[src/rtl/foobar_pkg.sv]
// Shared types and default constants for the foobar pulse-stream monitor.
package foobar_pkg;

   typedef enum logic {
      HUNT  = 1'b0,
      TRACK = 1'b1
   } state_t;

   typedef enum logic [1:0] {
      CLS_NUM    = 2'b00,
      CLS_FOO    = 2'b01,
      CLS_BAR    = 2'b10,
      CLS_FOOBAR = 2'b11
   } cls_t;

   localparam int FOO_DIV_DEF = 3;
   localparam int BAR_DIV_DEF = 5;
   localparam int CNT_W_DEF   = 8;

endpackage

[src/rtl/foobar_monitor_if.sv]
// Sample inputs and classification outputs of the foobar monitor.
// master = the side that feeds samples and reads results; slave = the monitor.
interface foobar_monitor_if
   import foobar_pkg::*;
   #(parameter int CNT_W = CNT_W_DEF)
   ();

   logic             en;
   logic             foo;
   logic             bar;
   logic             locked;
   logic             cls_valid;
   cls_t             cls;
   logic             err;
   logic [CNT_W-1:0] err_count;
   logic [CNT_W-1:0] period_count;

   modport master (
      output en, foo, bar,
      input  locked, cls_valid, cls, err, err_count, period_count
   );

   modport slave (
      input  en, foo, bar,
      output locked, cls_valid, cls, err, err_count, period_count
   );

endinterface

[src/rtl/mod_phase.sv]
// Modulo-N phase counter. next_ph is the phase the counter would take on the
// next advance; wrap flags that this advance lands back on phase 0.
module mod_phase #(
   parameter  int N = 3,
   localparam int W = $clog2(N)
) (
   input  logic         clk,
   input  logic         rst,
   input  logic         clr,
   input  logic         adv,
   output logic [W-1:0] next_ph,
   output logic         wrap
);

   localparam logic [W-1:0] LAST = W'(N - 1);

   logic [W-1:0] ph;

   // Successor phase, folding N-1 back to 0.
   always_comb begin
      next_ph = (ph == LAST) ? '0 : ph + 1'b1;
      wrap    = (next_ph == '0);
   end

   // Phase register: clear wins over advance.
   // NOTE: sequential state uses non-blocking assignments so every register
   // samples pre-edge values regardless of block ordering.
   always_ff @(posedge clk) begin
      if (rst || clr) ph <= '0;
      else if (adv)   ph <= next_ph;
   end

endmodule

[src/rtl/foobar_monitor.sv]
// Receive-side checker: aligns to the generator on a foo+bar sample, then
// predicts each pulse, classifies samples, flags and counts mismatches.
module foobar_monitor
   import foobar_pkg::*;
   #(
   parameter int FOO_DIV = FOO_DIV_DEF,
   parameter int BAR_DIV = BAR_DIV_DEF,
   parameter int CNT_W   = CNT_W_DEF
) (
   input  logic              clk,
   input  logic              rst,
   foobar_monitor_if.slave   mon
);

   state_t           state, state_n;
   logic             clr, adv;
   logic [$clog2(FOO_DIV)-1:0] nf;
   logic [$clog2(BAR_DIV)-1:0] nb;
   logic             wrap_f, wrap_b;
   logic             exp_foo, exp_bar;
   logic             cls_valid_n, err_n, err_inc, per_inc;
   cls_t             cls_n;
   logic             cls_valid_q, err_q;
   cls_t             cls_q;
   logic [CNT_W-1:0] err_cnt_q, per_cnt_q;

   mod_phase #(.N(FOO_DIV)) u_ph_foo (
      .clk(clk), .rst(rst), .clr(clr), .adv(adv), .next_ph(nf), .wrap(wrap_f)
   );

   mod_phase #(.N(BAR_DIV)) u_ph_bar (
      .clk(clk), .rst(rst), .clr(clr), .adv(adv), .next_ph(nb), .wrap(wrap_b)
   );

   assign exp_foo = (nf == '0);
   assign exp_bar = (nb == '0);

   // Next state, phase control and next output values for the current sample.
   always_comb begin
      // NOTE: every output of this block gets a default first so no path can
      // leave a value unassigned and infer a latch.
      state_n     = state;
      clr         = 1'b0;
      adv         = 1'b0;
      cls_valid_n = 1'b0;
      cls_n       = CLS_NUM;
      err_n       = 1'b0;
      err_inc     = 1'b0;
      per_inc     = 1'b0;
      if (mon.en) begin
         unique case (state)
            HUNT: begin
               if (mon.foo && mon.bar) begin
                  state_n     = TRACK;
                  clr         = 1'b1;
                  cls_valid_n = 1'b1;
                  cls_n       = CLS_FOOBAR;
               end
            end
            TRACK: begin
               if (mon.foo == exp_foo && mon.bar == exp_bar) begin
                  adv         = 1'b1;
                  cls_valid_n = 1'b1;
                  cls_n       = cls_t'({mon.bar, mon.foo});
                  // Both phases landing on 0 closes a super-period.
                  per_inc     = wrap_f && wrap_b;
               end else begin
                  err_n   = 1'b1;
                  err_inc = 1'b1;
                  clr     = 1'b1;
                  if (mon.foo && mon.bar) begin
                     // A foo+bar sample is itself a valid alignment point.
                     cls_valid_n = 1'b1;
                     cls_n       = CLS_FOOBAR;
                  end else begin
                     state_n = HUNT;
                  end
               end
            end
            default: state_n = HUNT;
         endcase
      end
   end

   // State, registered outputs and statistic counters.
   always_ff @(posedge clk) begin
      if (rst) begin
         state       <= HUNT;
         cls_valid_q <= 1'b0;
         cls_q       <= CLS_NUM;
         err_q       <= 1'b0;
         err_cnt_q   <= '0;
         per_cnt_q   <= '0;
      end else begin
         state       <= state_n;
         cls_valid_q <= cls_valid_n;
         cls_q       <= cls_n;
         err_q       <= err_n;
         if (err_inc && err_cnt_q != '1) err_cnt_q <= err_cnt_q + 1'b1;
         if (per_inc)                    per_cnt_q <= per_cnt_q + 1'b1;
      end
   end

   assign mon.locked       = (state == TRACK);
   assign mon.cls_valid    = cls_valid_q;
   assign mon.cls          = cls_q;
   assign mon.err          = err_q;
   assign mon.err_count    = err_cnt_q;
   assign mon.period_count = per_cnt_q;

endmodule

[src/flat_wrapper.sv]
// flat-port wrapper written by rule: the top's interface ports become plain ports
module foobar_monitor_flat import foobar_pkg::*;
#(
   parameter int FOO_DIV = FOO_DIV_DEF,
   parameter int BAR_DIV = BAR_DIV_DEF,
   parameter int CNT_W   = CNT_W_DEF
)
  (clk, rst, mon_en, mon_foo, mon_bar, mon_locked, mon_cls_valid, mon_cls, mon_err, mon_err_count, mon_period_count);
  foobar_monitor_if #(.CNT_W(CNT_W)) mon_i ();
  input  logic clk;
  input  logic rst;
  input wire logic [$bits(mon_i.en)-1:0] mon_en;
  input wire logic [$bits(mon_i.foo)-1:0] mon_foo;
  input wire logic [$bits(mon_i.bar)-1:0] mon_bar;
  output wire logic [$bits(mon_i.locked)-1:0] mon_locked;
  output wire logic [$bits(mon_i.cls_valid)-1:0] mon_cls_valid;
  output wire logic [$bits(mon_i.cls)-1:0] mon_cls;
  output wire logic [$bits(mon_i.err)-1:0] mon_err;
  output wire logic [$bits(mon_i.err_count)-1:0] mon_err_count;
  output wire logic [$bits(mon_i.period_count)-1:0] mon_period_count;
  assign mon_i.en = mon_en;
  assign mon_i.foo = mon_foo;
  assign mon_i.bar = mon_bar;
  assign mon_locked = mon_i.locked;
  assign mon_cls_valid = mon_i.cls_valid;
  assign mon_cls = mon_i.cls;
  assign mon_err = mon_i.err;
  assign mon_err_count = mon_i.err_count;
  assign mon_period_count = mon_i.period_count;
  foobar_monitor #(.FOO_DIV(FOO_DIV), .BAR_DIV(BAR_DIV), .CNT_W(CNT_W)) u_core (.clk(clk), .rst(rst), .mon(mon_i));
endmodule
[config.mk]
export PLATFORM = asap7
export DESIGN_NAME = foobar_monitor_flat
export DESIGN_NICKNAME = d
export VERILOG_FILES = /design/src/rtl/foobar_pkg.sv /design/src/rtl/foobar_monitor_if.sv /design/src/rtl/mod_phase.sv /design/src/rtl/foobar_monitor.sv /design/src/flat_wrapper.sv
export SDC_FILE = /design/constraint.sdc
export NUM_CORES = 1
export LEC_CHECK = 0
export ABC_AREA = 1
export BUFFER_PORTS_ARGS = -buffer_cell BUFx2_ASAP7_75t_R
export CAP_MARGIN = 20
export CORE_AREA = 1 1 6.6 8.9
export CORNER = TC
export DETAILED_ROUTE_END_ITERATION = 7
export DIE_AREA = 0 0 7.6 9.9
export PLACE_DENSITY = 0.81
export SYNTH_ARGS = -nofsm -noshare
export SYNTH_HDL_FRONTEND = slang
export SYNTH_HIERARCHICAL = 1
export SYNTH_MINIMUM_KEEP_SIZE = 0
export SYNTH_SLANG_ARGS = --single-unit
[constraint.sdc]
# times in ps, capacitances in fF
create_clock -name clk -period 1030 [get_ports clk]
set_input_delay 257.5 -clock clk [delete_from_list [all_inputs] [get_ports clk]]
set_output_delay 257.5 -clock clk [all_outputs]
set_load 0.5 [all_outputs]
==> summary.txt, run 1 <==
Synthesis
  • Synthesized flop and latch total: 26
  • Share of Yosys cell area claimed by the top area cell type: 0.307
  • Yosys warning count: 35
  • Largest cells by area after synthesis: DFFHQNx1_ASAP7_75t_R 31%, XOR2x2_ASAP7_75t_R 9.8%, AOI21x1_ASAP7_75t_R 8.5%
  • Average footprint of a synthesized cell: 0.126 sq um
  • Proportion of synthesized chip area in sequential cells: 0.307
  • Share of flip-flops with an asynchronous set or reset: 0
  • Area of the mapped netlist: 24.7 sq um
  • Synthesized instance count: 196
  • Most used standard cell by instance count after synthesis: INVx1_ASAP7_75t_R
  • Commonest cells in the synthesized netlist: 35 x INVx1_ASAP7_75t_R, 26 x DFFHQNx1_ASAP7_75t_R, 23 x NAND2x1_ASAP7_75t_R
  • Biggest area consumer among synthesized cells: DFFHQNx1_ASAP7_75t_R
  • Distinct cell type count of the synthesized netlist: 21
  • Leading register cell type out of synthesis: DFFHQNx1_ASAP7_75t_R
  • Synth Net Count: between 200 and 250

Timing
  • RSZ-0062 raised after global routing: false
  • Max-Slew Margin vs Limit: 0.663
  • Number of pins exceeding their max-slew limit in the final report: 0
  • Post-route clock skew: approximately 3.5 ps
  • Fmax: 2.27 GHz
  • Worst slack on hold paths: 73.0 ps
  • Share of the clock period used by the worst path: 0.428
  • Final critical-path required period: 441 ps
  • Setup total negative slack: 0 ps
  • Final setup violating endpoints: 0
  • Actual slew at the worst max-slew pin: 108 ps
  • Number of hold violations in the final report: 0

Clock network
  • Hold buffer count at CTS: 0
  • Clock-pin slew of the registers on the worst-case setup and hold paths: 44 ps
  • Number of buffers between clock root and the deepest sink: 2
  • # H-tree levels: 1
  • Number of clock sinks: 26
  • TritonCTS clock tree: done
  • Number of post-CTS setup repair buffers: 0
  • Cells resized by post-CTS repair: 0
  • Clk Latency, worst-skew pair: roughly 50 ps
  • Num CTS Buffers: 3
  • Clock root buffer master: BUFx2_ASAP7_75t_R

Final layout
  • Storage element area: about 7.6 sq um
  • Post-route core utilization: 0.673
  • Relative area change from synthesis to final layout: 14.8%
  • Finished layout cell area: 28.3 sq um
  • Area of combinational cells with multiple inputs: between 15 and 20 sq um
  • Non-filler instance count after layout: 279
  • Filler Cells Inserted: 253
  • Share of layout cells above drive strength 1: 0.309
  • Antenna cells: 0
  • Final Net Count: 229

Critical path
  • Path length in cells of the critical path: 2
  • CP startpoint: u_core/mon.err_count[4]
  • Register-to-Register Path Depth: 12
  • Last element of the critical path: mon_err_count[4]
  • WP data required: approximately 770 ps
  • Critical setup path kind: reg2out
  • Chain of cells forming the critical path: INVx1, BUFx2
  • CP max FO: 4
  • Cell family with the largest share of critical-path delay: flip-flops
  • Startpoint of the lowest-slack register-to-register path: u_core/u_ph_bar/ph[0]
  • Slowest library cell on the worst path: DFFHQNx1_ASAP7_75t_R
  • Register-to-Register Setup Slack: 666 ps
  • Delay of the slowest critical-path stage: 81 ps
  • Critical path data arrival time: 183 ps
  • Worst reg2reg path endpoint: u_core/u_ph_foo/ph[1]
  • Crit path capture type: output pin
  • Worst path buffer plus inverter count: 2
  • Startpoint class of the critical path: flip-flop

Placed design
  • Number of I/O port buffers: 25
  • Total cell area at the placement stage: 28.0 sq um
  • Number of placed instances with taps included: ~280
  • Hpwl dp: 276 um
  • Placer Congestion: about 0.51

Floorplanning
  • Die Ht: 9.90 um
  • Number of rows in the core area: 28
  • Boundary Pins: 26
  • Die Width: 7.60 um
  • Die area: 75.2 sq um
  • Initial Util: 0.587
  • Area inside the core boundary: 42.0 sq um

Routing
  • Final routed wire length divided by cell count: 1.21 um
  • Post-Route WL: between 300 and 400 um
  • Antenna-violating nets left: 0
  • Detailed-route vias per instance: 5.33
  • DRC Markers: 0
  • DRC violation total after the first TritonRoute iteration: 8
  • Overall via count from detail_route: 1486
  • Total iterations of the first detailed-routing run: 2

GRT
  • Grt total ovfl: 0
  • Vias in the first global route: roughly 1500
  • Global routing usage summed across all routing layers: 0.0583
  • Pin count of the biggest net entering global routing: 19
  • Wire length of the first global-routing pass: 585 um

Run status
  • Result of the run: finished, final reports clean

Run
  • Max-cap violations: 0

Worst hold path
  • Instance count along the most critical hold path: 2
  • Kind of path behind the tightest hold check: reg2reg

Power
  • Leak Pwr: 0.0249 uW
  • IR drop worst, VDD: 783 uV
  • Pwr dens: 1710 mW/mm^2
state kept, by name, summed over array words and instances (netlist names):
signal	count
u_core/mon.err	1
u_core/mon.period_count	8
u_core/u_ph_bar/ph	3
u_core/mon.err_count	8
u_core/mon.cls	2
u_core/mon.cls_valid	1
u_core/u_ph_foo/ph	2
u_core/mon.locked	1
logic make-up after synthesis:
group	count (synthesis)	share of synthesized area
DFF	26	0.307
AOI/OAI and AO/OA	39	0.179
buffers and inverters	42	0.0804
xor gates and xnor gates	15	0.0975
and+or+nand+nor	74	0.336
through the flow:
step                      worst slack (ps)  total power, uW
final                                  589             48.4
after floorplan                        574             35.1
after global routing                   582             49.7
after CTS                              588             48.8
after detailed placement               537             36.0
after global placement                 540             36.0
report_power, final:
group	total [uW]	switching (uW)	internal, uW	leakage [uW]
Sequential	30.2	0.240	29.9	0.00570
Combinational	4.42	2.99	1.42	0.0188
Clock	13.8	9.04	4.79	0.000341
per-layer routing:
layer  global-route usage  part of all wire  up-vias  wire [um]
M6                      0                 0        0          0
M4                 0.0164             0.056       17         19
M5                 0.0230             0.036        0         12
M2                  0.114              0.38      773        129
M1                      -                 -      655          -
M3                  0.128              0.52       41        177
M7                      0                 0        -          0
area by class of cell:
cell class              instances  share of cell area
inverters                      40              0.0649
flip-flops and latches         26               0.268
clock buffers                   4              0.0118
well taps                      56              0.0577
repair buffers                 25              0.0644
multi-input cells             128               0.533
layout by cell type (no fill, tap or decap):
master and count:
BUFx2_ASAP7_75t_R 28, XOR2x2_ASAP7_75t_R 15, INVx1_ASAP7_75t_R 35, AND3x1_ASAP7_75t_R 1, OA21x2_ASAP7_75t_R 7, OAI21x1_ASAP7_75t_R 13, AOI21x1_ASAP7_75t_R 18, NOR3x1_ASAP7_75t_R 3
AO21x1_ASAP7_75t_R 1, NAND3x2_ASAP7_75t_R 1, NOR3x2_ASAP7_75t_R 1, DFFHQNx1_ASAP7_75t_R 26, NAND2x1_ASAP7_75t_R 23, OR3x1_ASAP7_75t_R 4, INVx2_ASAP7_75t_R 4, NOR2x1_ASAP7_75t_R 21
BUFx4f_ASAP7_75t_R 1, INVx3_ASAP7_75t_R 1, NAND3x1_ASAP7_75t_R 9, NAND2x2_ASAP7_75t_R 5, AND2x2_ASAP7_75t_R 2, NOR2x2_ASAP7_75t_R 4
how the worst min path moves through the flow:
| stage | from | endpoint | slack (ps) |
|---|---|---|---|
| 2_1_floorplan | u_core/mon.locked | u_core/mon.locked | 71 |
| 3_3_place_gp | u_core/mon.locked | u_core/mon.locked | 75 |
| 3_5_place_dp | u_core/mon.locked | u_core/mon.locked | 74 |
| 4_1_cts | u_core/mon.locked | u_core/mon.locked | 74 |
| 5_1_grt | u_core/mon.locked | u_core/mon.locked | 77 |
| 6_report | u_core/mon.locked | u_core/mon.locked | 73 |
tightest hold or removal path, cell delays in order (launching register included):
cell                  delay [ps]
DFFHQNx1_ASAP7_75t_R          65
OR3x1_ASAP7_75t_R             22
OAI21x1_ASAP7_75t_R            7
Power figures use the tool's default switching activity.
==> run 2, diff against run 1 <==
--- a/config.mk
+++ b/config.mk
@@ -5,14 +5,14 @@
 export SDC_FILE = /design/constraint.sdc
 export NUM_CORES = 1
 export LEC_CHECK = 0
-export ABC_AREA = 1
+export ABC_AREA = 0
 export BUFFER_PORTS_ARGS = -buffer_cell BUFx2_ASAP7_75t_R
 export CAP_MARGIN = 20
-export CORE_AREA = 1 1 6.6 8.9
+export CORE_AREA = 1 1 6.5 8.8
 export CORNER = TC
 export DETAILED_ROUTE_END_ITERATION = 7
-export DIE_AREA = 0 0 7.6 9.9
-export PLACE_DENSITY = 0.81
+export DIE_AREA = 0 0 7.5 9.8
+export PLACE_DENSITY = 0.73
 export SYNTH_ARGS = -nofsm -noshare
 export SYNTH_HDL_FRONTEND = slang
 export SYNTH_HIERARCHICAL = 1
==> constraint.sdc (replaced) <==
# times in ps, capacitances in fF
create_clock -name clk -period 370 [get_ports clk]
set_input_delay 92.5 -clock clk [delete_from_list [all_inputs] [get_ports clk]]
set_output_delay 92.5 -clock clk [all_outputs]
set_load 0.5 [all_outputs]
==> run 2 against run 1 <==
  * Cell area shrank 19%
  * Critical path type is now reg2reg
  * Sequential power grew to 2.8 times the previous value
  * Synthesized cell count shrank 20%
  * Cell count shrank 15%
  * Sequential share of layout area grew 6.2 points
  * Total power grew to 2.6 times the previous value
  * Global-route usage shrank 0.26 points
  * Worst hold slack lost 17 ps
  * Die area shrank 2.3%
==> summary.txt, run 2 <==
Run status
  • Result of the run: finished, final reports clean

Clock network
  • Cells resized by post-CTS repair: 0
  • Number of clock sinks: 26
  • Num CTS Buffers: 3
  • Hold buffer count at CTS: 0
  • # H-tree levels: 1
  • Number of post-CTS setup repair buffers: 0
  • Clock root buffer master: BUFx2_ASAP7_75t_R
  • Clk Latency, worst-skew pair: 51 ps
  • Number of buffers between clock root and the deepest sink: 2
  • TritonCTS clock tree: done
  • Clock-pin slew of the registers on the worst-case setup and hold paths: 44 ps

Run
  • Max-cap violations: 0

Floorplanning
  • Boundary Pins: 26
  • Die Ht: 9.80 um
  • Initial Util: 0.478
  • Die Width: around 7.5 um
  • Die area: 73.5 sq um
  • Number of rows in the core area: 28
  • Area inside the core boundary: 41.2 sq um

Critical path
  • Critical path data arrival time: 384 ps
  • CP max FO: 8
  • WP data required: around 400 ps
  • Critical setup path kind: reg2reg
  • Crit path capture type: flip-flop
  • Startpoint class of the critical path: flip-flop

Timing
  • Number of pins exceeding their max-slew limit in the final report: 0
  • Final critical-path required period: 344 ps
  • Post-route clock skew: 5.14 ps
  • Fmax: 2.90 GHz
  • Final setup violating endpoints: 0
  • Max-Slew Margin vs Limit: 0.717
  • Setup total negative slack: 0 ps
  • Number of hold violations in the final report: 0
  • Actual slew at the worst max-slew pin: 90.7 ps
  • RSZ-0062 raised after global routing: false
  • Share of the clock period used by the worst path: 0.930

Final layout
  • Relative area change from synthesis to final layout: 16.6%
  • Antenna cells: 0
  • Most common cell after layout, fill and taps aside: BUFx2_ASAP7_75t_R
  • Share of layout cells above drive strength 1: 0.390
  • Leading cell types in the layout, fill and taps excluded: 28 x BUFx2_ASAP7_75t_R, 26 x DFFHQNx1_ASAP7_75t_R, 25 x INVx1_ASAP7_75t_R
  • Final Net Count: 189

Synthesis
  • Yosys warning count: 35
  • Distinct cell type count of the synthesized netlist: 27
  • Leading register cell type out of synthesis: DFFHQNx1_ASAP7_75t_R
  • Synthesized instance count: 157
  • Most used standard cell by instance count after synthesis: DFFHQNx1_ASAP7_75t_R
  • Area of the mapped netlist: between 15 and 20 sq um
  • Proportion of synthesized chip area in sequential cells: 0.385
  • Commonest cells in the synthesized netlist: 26 x DFFHQNx1_ASAP7_75t_R, 25 x INVx1_ASAP7_75t_R, 13 x NOR2x1_ASAP7_75t_R
  • Average footprint of a synthesized cell: 0.126 sq um
  • Share of flip-flops with an asynchronous set or reset: 0
  • Share of Yosys cell area claimed by the top area cell type: 0.385
  • Synthesized flop and latch total: 26
  • Largest cells by area after synthesis: DFFHQNx1_ASAP7_75t_R 38%, NOR2x1_ASAP7_75t_R 5.8%, XNOR2x2_ASAP7_75t_R 5.7%
  • Synth Net Count: about 160
  • Biggest area consumer among synthesized cells: DFFHQNx1_ASAP7_75t_R

Routing
  • Overall via count from detail_route: approximately 1300
  • Final routed wire length divided by cell count: roughly 1.4 um
  • DRC Markers: 0
  • Post-Route WL: 326 um
  • Total M3 wirelength after detailed routing: approximately 180 um
  • Total iterations of the first detailed-routing run: 2
  • Detailed-route vias per instance: roughly 5.6
  • M2 layer wirelength in the final routing: 118 um
  • Antenna-violating nets left: 0
  • DRC violation total after the first TritonRoute iteration: 15
  • Routed wire length on M4: 18 um

Placed design
  • Placer Congestion: 0.513
  • Number of I/O port buffers: 25
  • Hpwl dp: 263 um

GRT
  • Vias in the first global route: 1367
  • Global routing usage summed across all routing layers: 0.0557
  • Wire length of the first global-routing pass: 552 um
  • Pin count of the biggest net entering global routing: 14
  • Grt total ovfl: 0

Power
  • Leak Pwr: 0.0220 uW
  • Final total power: 125 uW
  • Pwr dens: 5450 mW/mm^2
  • IR drop worst, VDD: between 2000 and 2500 uV

Worst hold path
  • Kind of path behind the tightest hold check: reg2reg
-- run 2: changes by cell type in the layout (fill, tap and decap cells not counted), moves of 4 or more --
cell                 previous run  this run
INVx1_ASAP7_75t_R              35        25
XNOR2x2_ASAP7_75t_R             0         7
AND3x1_ASAP7_75t_R              1        11
AOI21x1_ASAP7_75t_R            18         4
AO21x1_ASAP7_75t_R              1         6
XOR2x2_ASAP7_75t_R             15         2
NAND2x1_ASAP7_75t_R            23         3
OAI21x1_ASAP7_75t_R            13         4
NOR2x2_ASAP7_75t_R              4         0
NOR2x1_ASAP7_75t_R             21        13
NAND3x1_ASAP7_75t_R             9         0
OR4x1_ASAP7_75t_R               0         6
AND2x2_ASAP7_75t_R              2        12
NAND2x2_ASAP7_75t_R             5         0
-- run 2: cell families after synthesis --
kind of cell	synth area share
AOI/OAI and AO/OA	0.151
xor gates and xnor gates	0.0732
buffers and inverters	0.102
DFF	0.385
and+or+nand+nor	0.289
-- run 2: stage by stage --
| step | cell area [sq um] | worst slack (ps) | instances | util | hold slack [ps] |
|---|---|---|---|---|---|
| after floorplan | 19.7 | 31.7 | 157 | - | 54.5 |
| after global placement | 22.8 | 39.2 | 235 | 0.552 | 56.9 |
| after global routing | 23.0 | 15.2 | 238 | 0.558 | 58.7 |
| after detailed placement | 22.8 | 31.0 | 235 | 0.552 | 57.1 |
| final | 23.0 | 25.7 | 238 | 0.558 | 56.2 |
| after CTS | 23.0 | 27.3 | 238 | 0.558 | 56.1 |
-- run 2: metal layers --
| metal | vias to the layer above | share of wire | GRT usage |
|---|---|---|---|
| M1 | 566 | - | - |
| M2 | 700 | 0.36 | 0.105 |
| M3 | 54 | 0.54 | 0.124 |
| M4 | 18 | 0.055 | 0.0183 |
| M5 | 0 | 0.034 | 0.0200 |
| M6 | 0 | 0 | 0 |
| M7 | - | 0 | 0 |
-- run 2: critical path, cell delays in order, from the launching register on --
cell,delay (ps)
DFFHQNx1_ASAP7_75t_R,89
NAND2x1_ASAP7_75t_R,26
AND2x2_ASAP7_75t_R,27
OR3x1_ASAP7_75t_R,30
XOR2x2_ASAP7_75t_R,39
AND4x2_ASAP7_75t_R,38
INVx1_ASAP7_75t_R,16
OR3x1_ASAP7_75t_R,32
AOI21x1_ASAP7_75t_R,13
OA21x2_ASAP7_75t_R,23
-- run 2: final timing paths --
kind              slack [ps]                     from                       to  cells past startpoint
hold reg to reg           56  u_core/mon.err_count[2]  u_core/mon.err_count[2]                      1
setup reg to reg          26    u_core/u_ph_bar/ph[1]    u_core/u_ph_bar/ph[2]                      9
hold / removal            56  u_core/mon.err_count[2]  u_core/mon.err_count[2]                      1
setup / recovery          26    u_core/u_ph_bar/ph[1]    u_core/u_ph_bar/ph[2]                      9
-- run 2: cell type report --
class                           count  area [sq um]
Timing Repair Buffer               28          2.08
Fill cell                         250          18.2
Sequential cell                    26          7.58
Multi-Input combinational cell     96          10.1
Inverter                           29          1.36
Tap cell                           56          1.63
Clock buffer                        3         0.219
-- run 2: where the power goes --
part	switching (uW)	internal, uW
clock network	24.1	8.54
logic	5.46	3.50
registers	0.490	83.2
==> run 3, diff against run 2 <==
--- a/config.mk
+++ b/config.mk
@@ -8,13 +8,11 @@
 export ABC_AREA = 0
 export BUFFER_PORTS_ARGS = -buffer_cell BUFx2_ASAP7_75t_R
 export CAP_MARGIN = 20
-export CORE_AREA = 1 1 6.5 8.8
+export CORE_AREA = 1 1 6.5 8.9
 export CORNER = TC
 export DETAILED_ROUTE_END_ITERATION = 7
-export DIE_AREA = 0 0 7.5 9.8
+export DIE_AREA = 0 0 7.5 9.9
 export PLACE_DENSITY = 0.73
 export SYNTH_ARGS = -nofsm -noshare
 export SYNTH_HDL_FRONTEND = slang
-export SYNTH_HIERARCHICAL = 1
-export SYNTH_MINIMUM_KEEP_SIZE = 0
 export SYNTH_SLANG_ARGS = --single-unit
==> run 3 against run 2 <==
  * Cell area is 2.5% higher
  * Global-route usage about the same
  * Utilization grew 1.4 points
  * First-iteration DRC count increased by 20%
  * Sequential share of layout area down 0.80 points
  * Critical path type unchanged
==> summary.txt, run 3 <==
Run status
  • Result of the run: finished, final reports clean

Critical path
  • Register-to-Register Setup Slack: about 64 ps
  • Critical path data arrival time: 346 ps
  • Crit path capture type: flip-flop
  • Worst reg2reg path endpoint: u_core.mon.period_count[7]
  • CP startpoint: u_core.u_ph_foo.ph[1]
  • Startpoint class of the critical path: flip-flop
  • Startpoint of the lowest-slack register-to-register path: u_core.u_ph_foo.ph[1]
  • Register-to-Register Path Depth: 5
  • Last element of the critical path: u_core.mon.period_count[7]
  • Critical setup path kind: reg2reg
  • WP data required: 410 ps
  • CP max FO: 6

Clock network
  • TritonCTS clock tree: done
  • Hold buffer count at CTS: 0
  • Clock root buffer master: BUFx2_ASAP7_75t_R
  • Num CTS Buffers: 3
  • Clock-pin slew of the registers on the worst-case setup and hold paths: around 44 ps
  • Number of clock sinks: 26
  • Number of buffers between clock root and the deepest sink: 2
  • Number of post-CTS setup repair buffers: 0
  • # H-tree levels: 1
  • Clk Latency, worst-skew pair: 51 ps
  • Cells resized by post-CTS repair: 0

Timing
  • Fmax: 3.27 GHz
  • Number of hold violations in the final report: 0
  • Share of the clock period used by the worst path: 0.827
  • Post-route clock skew: 5.05 ps
  • Setup total negative slack: 0 ps
  • Actual slew at the worst max-slew pin: 75.5 ps
  • Final critical-path required period: between 300 and 400 ps
  • Number of pins exceeding their max-slew limit in the final report: 0
  • RSZ-0062 raised after global routing: false
  • Max-Slew Margin vs Limit: 0.764
  • Final setup violating endpoints: 0

Power
  • Pwr dens: approximately 5500 mW/mm^2
  • Final total power: 131 uW
  • Leak Pwr: 0.0215 uW
  • IR drop worst, VDD: 2570 uV

Floorplanning
  • Die Width: 7.50 um
  • Area inside the core boundary: 41.2 sq um
  • Boundary Pins: 26
  • Die Ht: 9.90 um
  • Die area: 74.3 sq um
  • Initial Util: 0.488
  • Number of rows in the core area: 28

Routing
  • Final routed wire length divided by cell count: between 1 and 1.5 um
  • Post-Route WL: 318 um
  • DRC violation total after the first TritonRoute iteration: 18
  • Detailed-route vias per instance: 5.68
  • DRC Markers: 0
  • Antenna-violating nets left: 0
  • Overall via count from detail_route: 1369
  • Total iterations of the first detailed-routing run: 2

Synthesis
  • Most used standard cell by instance count after synthesis: INVx1_ASAP7_75t_R
  • Largest cells by area after synthesis: DFFHQNx1_ASAP7_75t_R 38%, INVx1_ASAP7_75t_R 6.3%, AND3x1_ASAP7_75t_R 5.6%
  • Proportion of synthesized chip area in sequential cells: 0.377
  • Yosys warning count: 1
  • Share of flip-flops with an asynchronous set or reset: 0
  • Share of Yosys cell area claimed by the top area cell type: 0.377
  • Biggest area consumer among synthesized cells: DFFHQNx1_ASAP7_75t_R
  • Leading register cell type out of synthesis: DFFHQNx1_ASAP7_75t_R
  • Area of the mapped netlist: 20.1 sq um
  • Distinct cell type count of the synthesized netlist: 29
  • Average footprint of a synthesized cell: 0.126 sq um
  • Synthesized flop and latch total: 26
  • Commonest cells in the synthesized netlist: 29 x INVx1_ASAP7_75t_R, 26 x DFFHQNx1_ASAP7_75t_R, 13 x AND3x1_ASAP7_75t_R
  • Synthesized instance count: 160
  • Synth Net Count: about 170

Final layout
  • Final Net Count: 191
  • Most common cell after layout, fill and taps aside: INVx1_ASAP7_75t_R
  • Antenna cells: 0
  • Leading cell types in the layout, fill and taps excluded: 29 x INVx1_ASAP7_75t_R, 28 x BUFx2_ASAP7_75t_R, 26 x DFFHQNx1_ASAP7_75t_R
  • Share of layout cells above drive strength 1: 0.330
  • Relative area change from synthesis to final layout: 17.0%

Placed design
  • Hpwl dp: 253 um
  • Placer Congestion: 0.489
  • Number of I/O port buffers: 25

GRT
  • Vias in the first global route: 1363
  • Wire length of the first global-routing pass: ~570 um
  • Global routing usage summed across all routing layers: 0.0553
  • Grt total ovfl: 0
  • Pin count of the biggest net entering global routing: 16

Worst hold path
  • Kind of path behind the tightest hold check: in2reg

Run
  • Max-cap violations: 0
## run 3: cell types whose count changed after synthesis, sizes merged, moves of 3 or more
cell / before / now
AO21: 8 / 5
OR3: 5 / 9
NAND2: 3 / 8
AO31: 0 / 3
OR5: 0 / 3
AND4: 4 / 0
NOR2: 13 / 8
AND3: 11 / 14
## run 3: logic make-up after synthesis
kind of cell    synth area share
simple gates               0.320
compound gates             0.169
buf+inv                   0.0854
xor+xnor                  0.0492
flops                      0.377
## run 3: stage by stage
step | cells | instance area [sq um] | setup slack (ps) | hold slack [ps] | util
6_report | 241 | 23.6 | 63.9 | 54.3 | 0.571
4_1_cts | 241 | 23.6 | 65.4 | 53.5 | 0.571
2_1_floorplan | 160 | 20.1 | 69.1 | 56.7 | -
3_3_place_gp | 237 | 23.2 | 36.8 | 59.0 | 0.563
5_1_grt | 241 | 23.6 | 58.6 | 51.9 | 0.571
3_5_place_dp | 237 | 23.2 | 33.5 | 60.8 | 0.563
## run 3: how the worst min path moves through the flow
stage / endpoint / slack (ps) / start / cells after the start
final: u_core.mon.err_count[7] / 54 / rst / 2
after floorplan: u_core.mon.err_count[7] / 57 / u_core.mon.err_count[7] / 1
after global placement: u_core.mon.err_count[7] / 59 / u_core.mon.err_count[7] / 1
after CTS: u_core.mon.err_count[7] / 54 / rst / 2
after detailed placement: u_core.mon.err_count[7] / 61 / u_core.mon.err_count[7] / 1
after global routing: u_core.mon.err_count[7] / 52 / rst / 2
## run 3: critical path: stages, from the launching register on
cell and delay (ps):
DFFHQNx1_ASAP7_75t_R 79, XNOR2x1_ASAP7_75t_R 41, OR4x1_ASAP7_75t_R 58, OR5x1_ASAP7_75t_R 67, OAI21x1_ASAP7_75t_R 18, AND3x2_ASAP7_75t_R 29
## run 3: area by class of cell
cell class                      count  area, sq um
Clock buffer                        4        0.335
Timing Repair Buffer               26         1.91
Inverter                           29         1.27
Tap cell                           56         1.63
Fill cell                         235         17.7
Multi-Input combinational cell    100         10.8
Sequential cell                    26         7.58
## run 3: routing by layer
metal	part of all wire	vias up	GRT usage	wire (um)
M7	0	-	0	0
M6	0	0	0	0
M5	0.057	0	0.0261	18
M4	0.041	20	0.0180	13
M3	0.53	43	0.118	168
M2	0.37	726	0.106	117
M1	-	580	-	-
## run 3: power breakdown
| part | internal (uW) | switching, uW | total [uW] |
|---|---|---|---|
| Combinational | 3.37 | 5.34 | 8.73 |
| Clock | 13.3 | 24.8 | 38.1 |
| Sequential | 83.1 | 0.543 | 83.7 |
| Total | 99.8 | 30.7 | 131 |
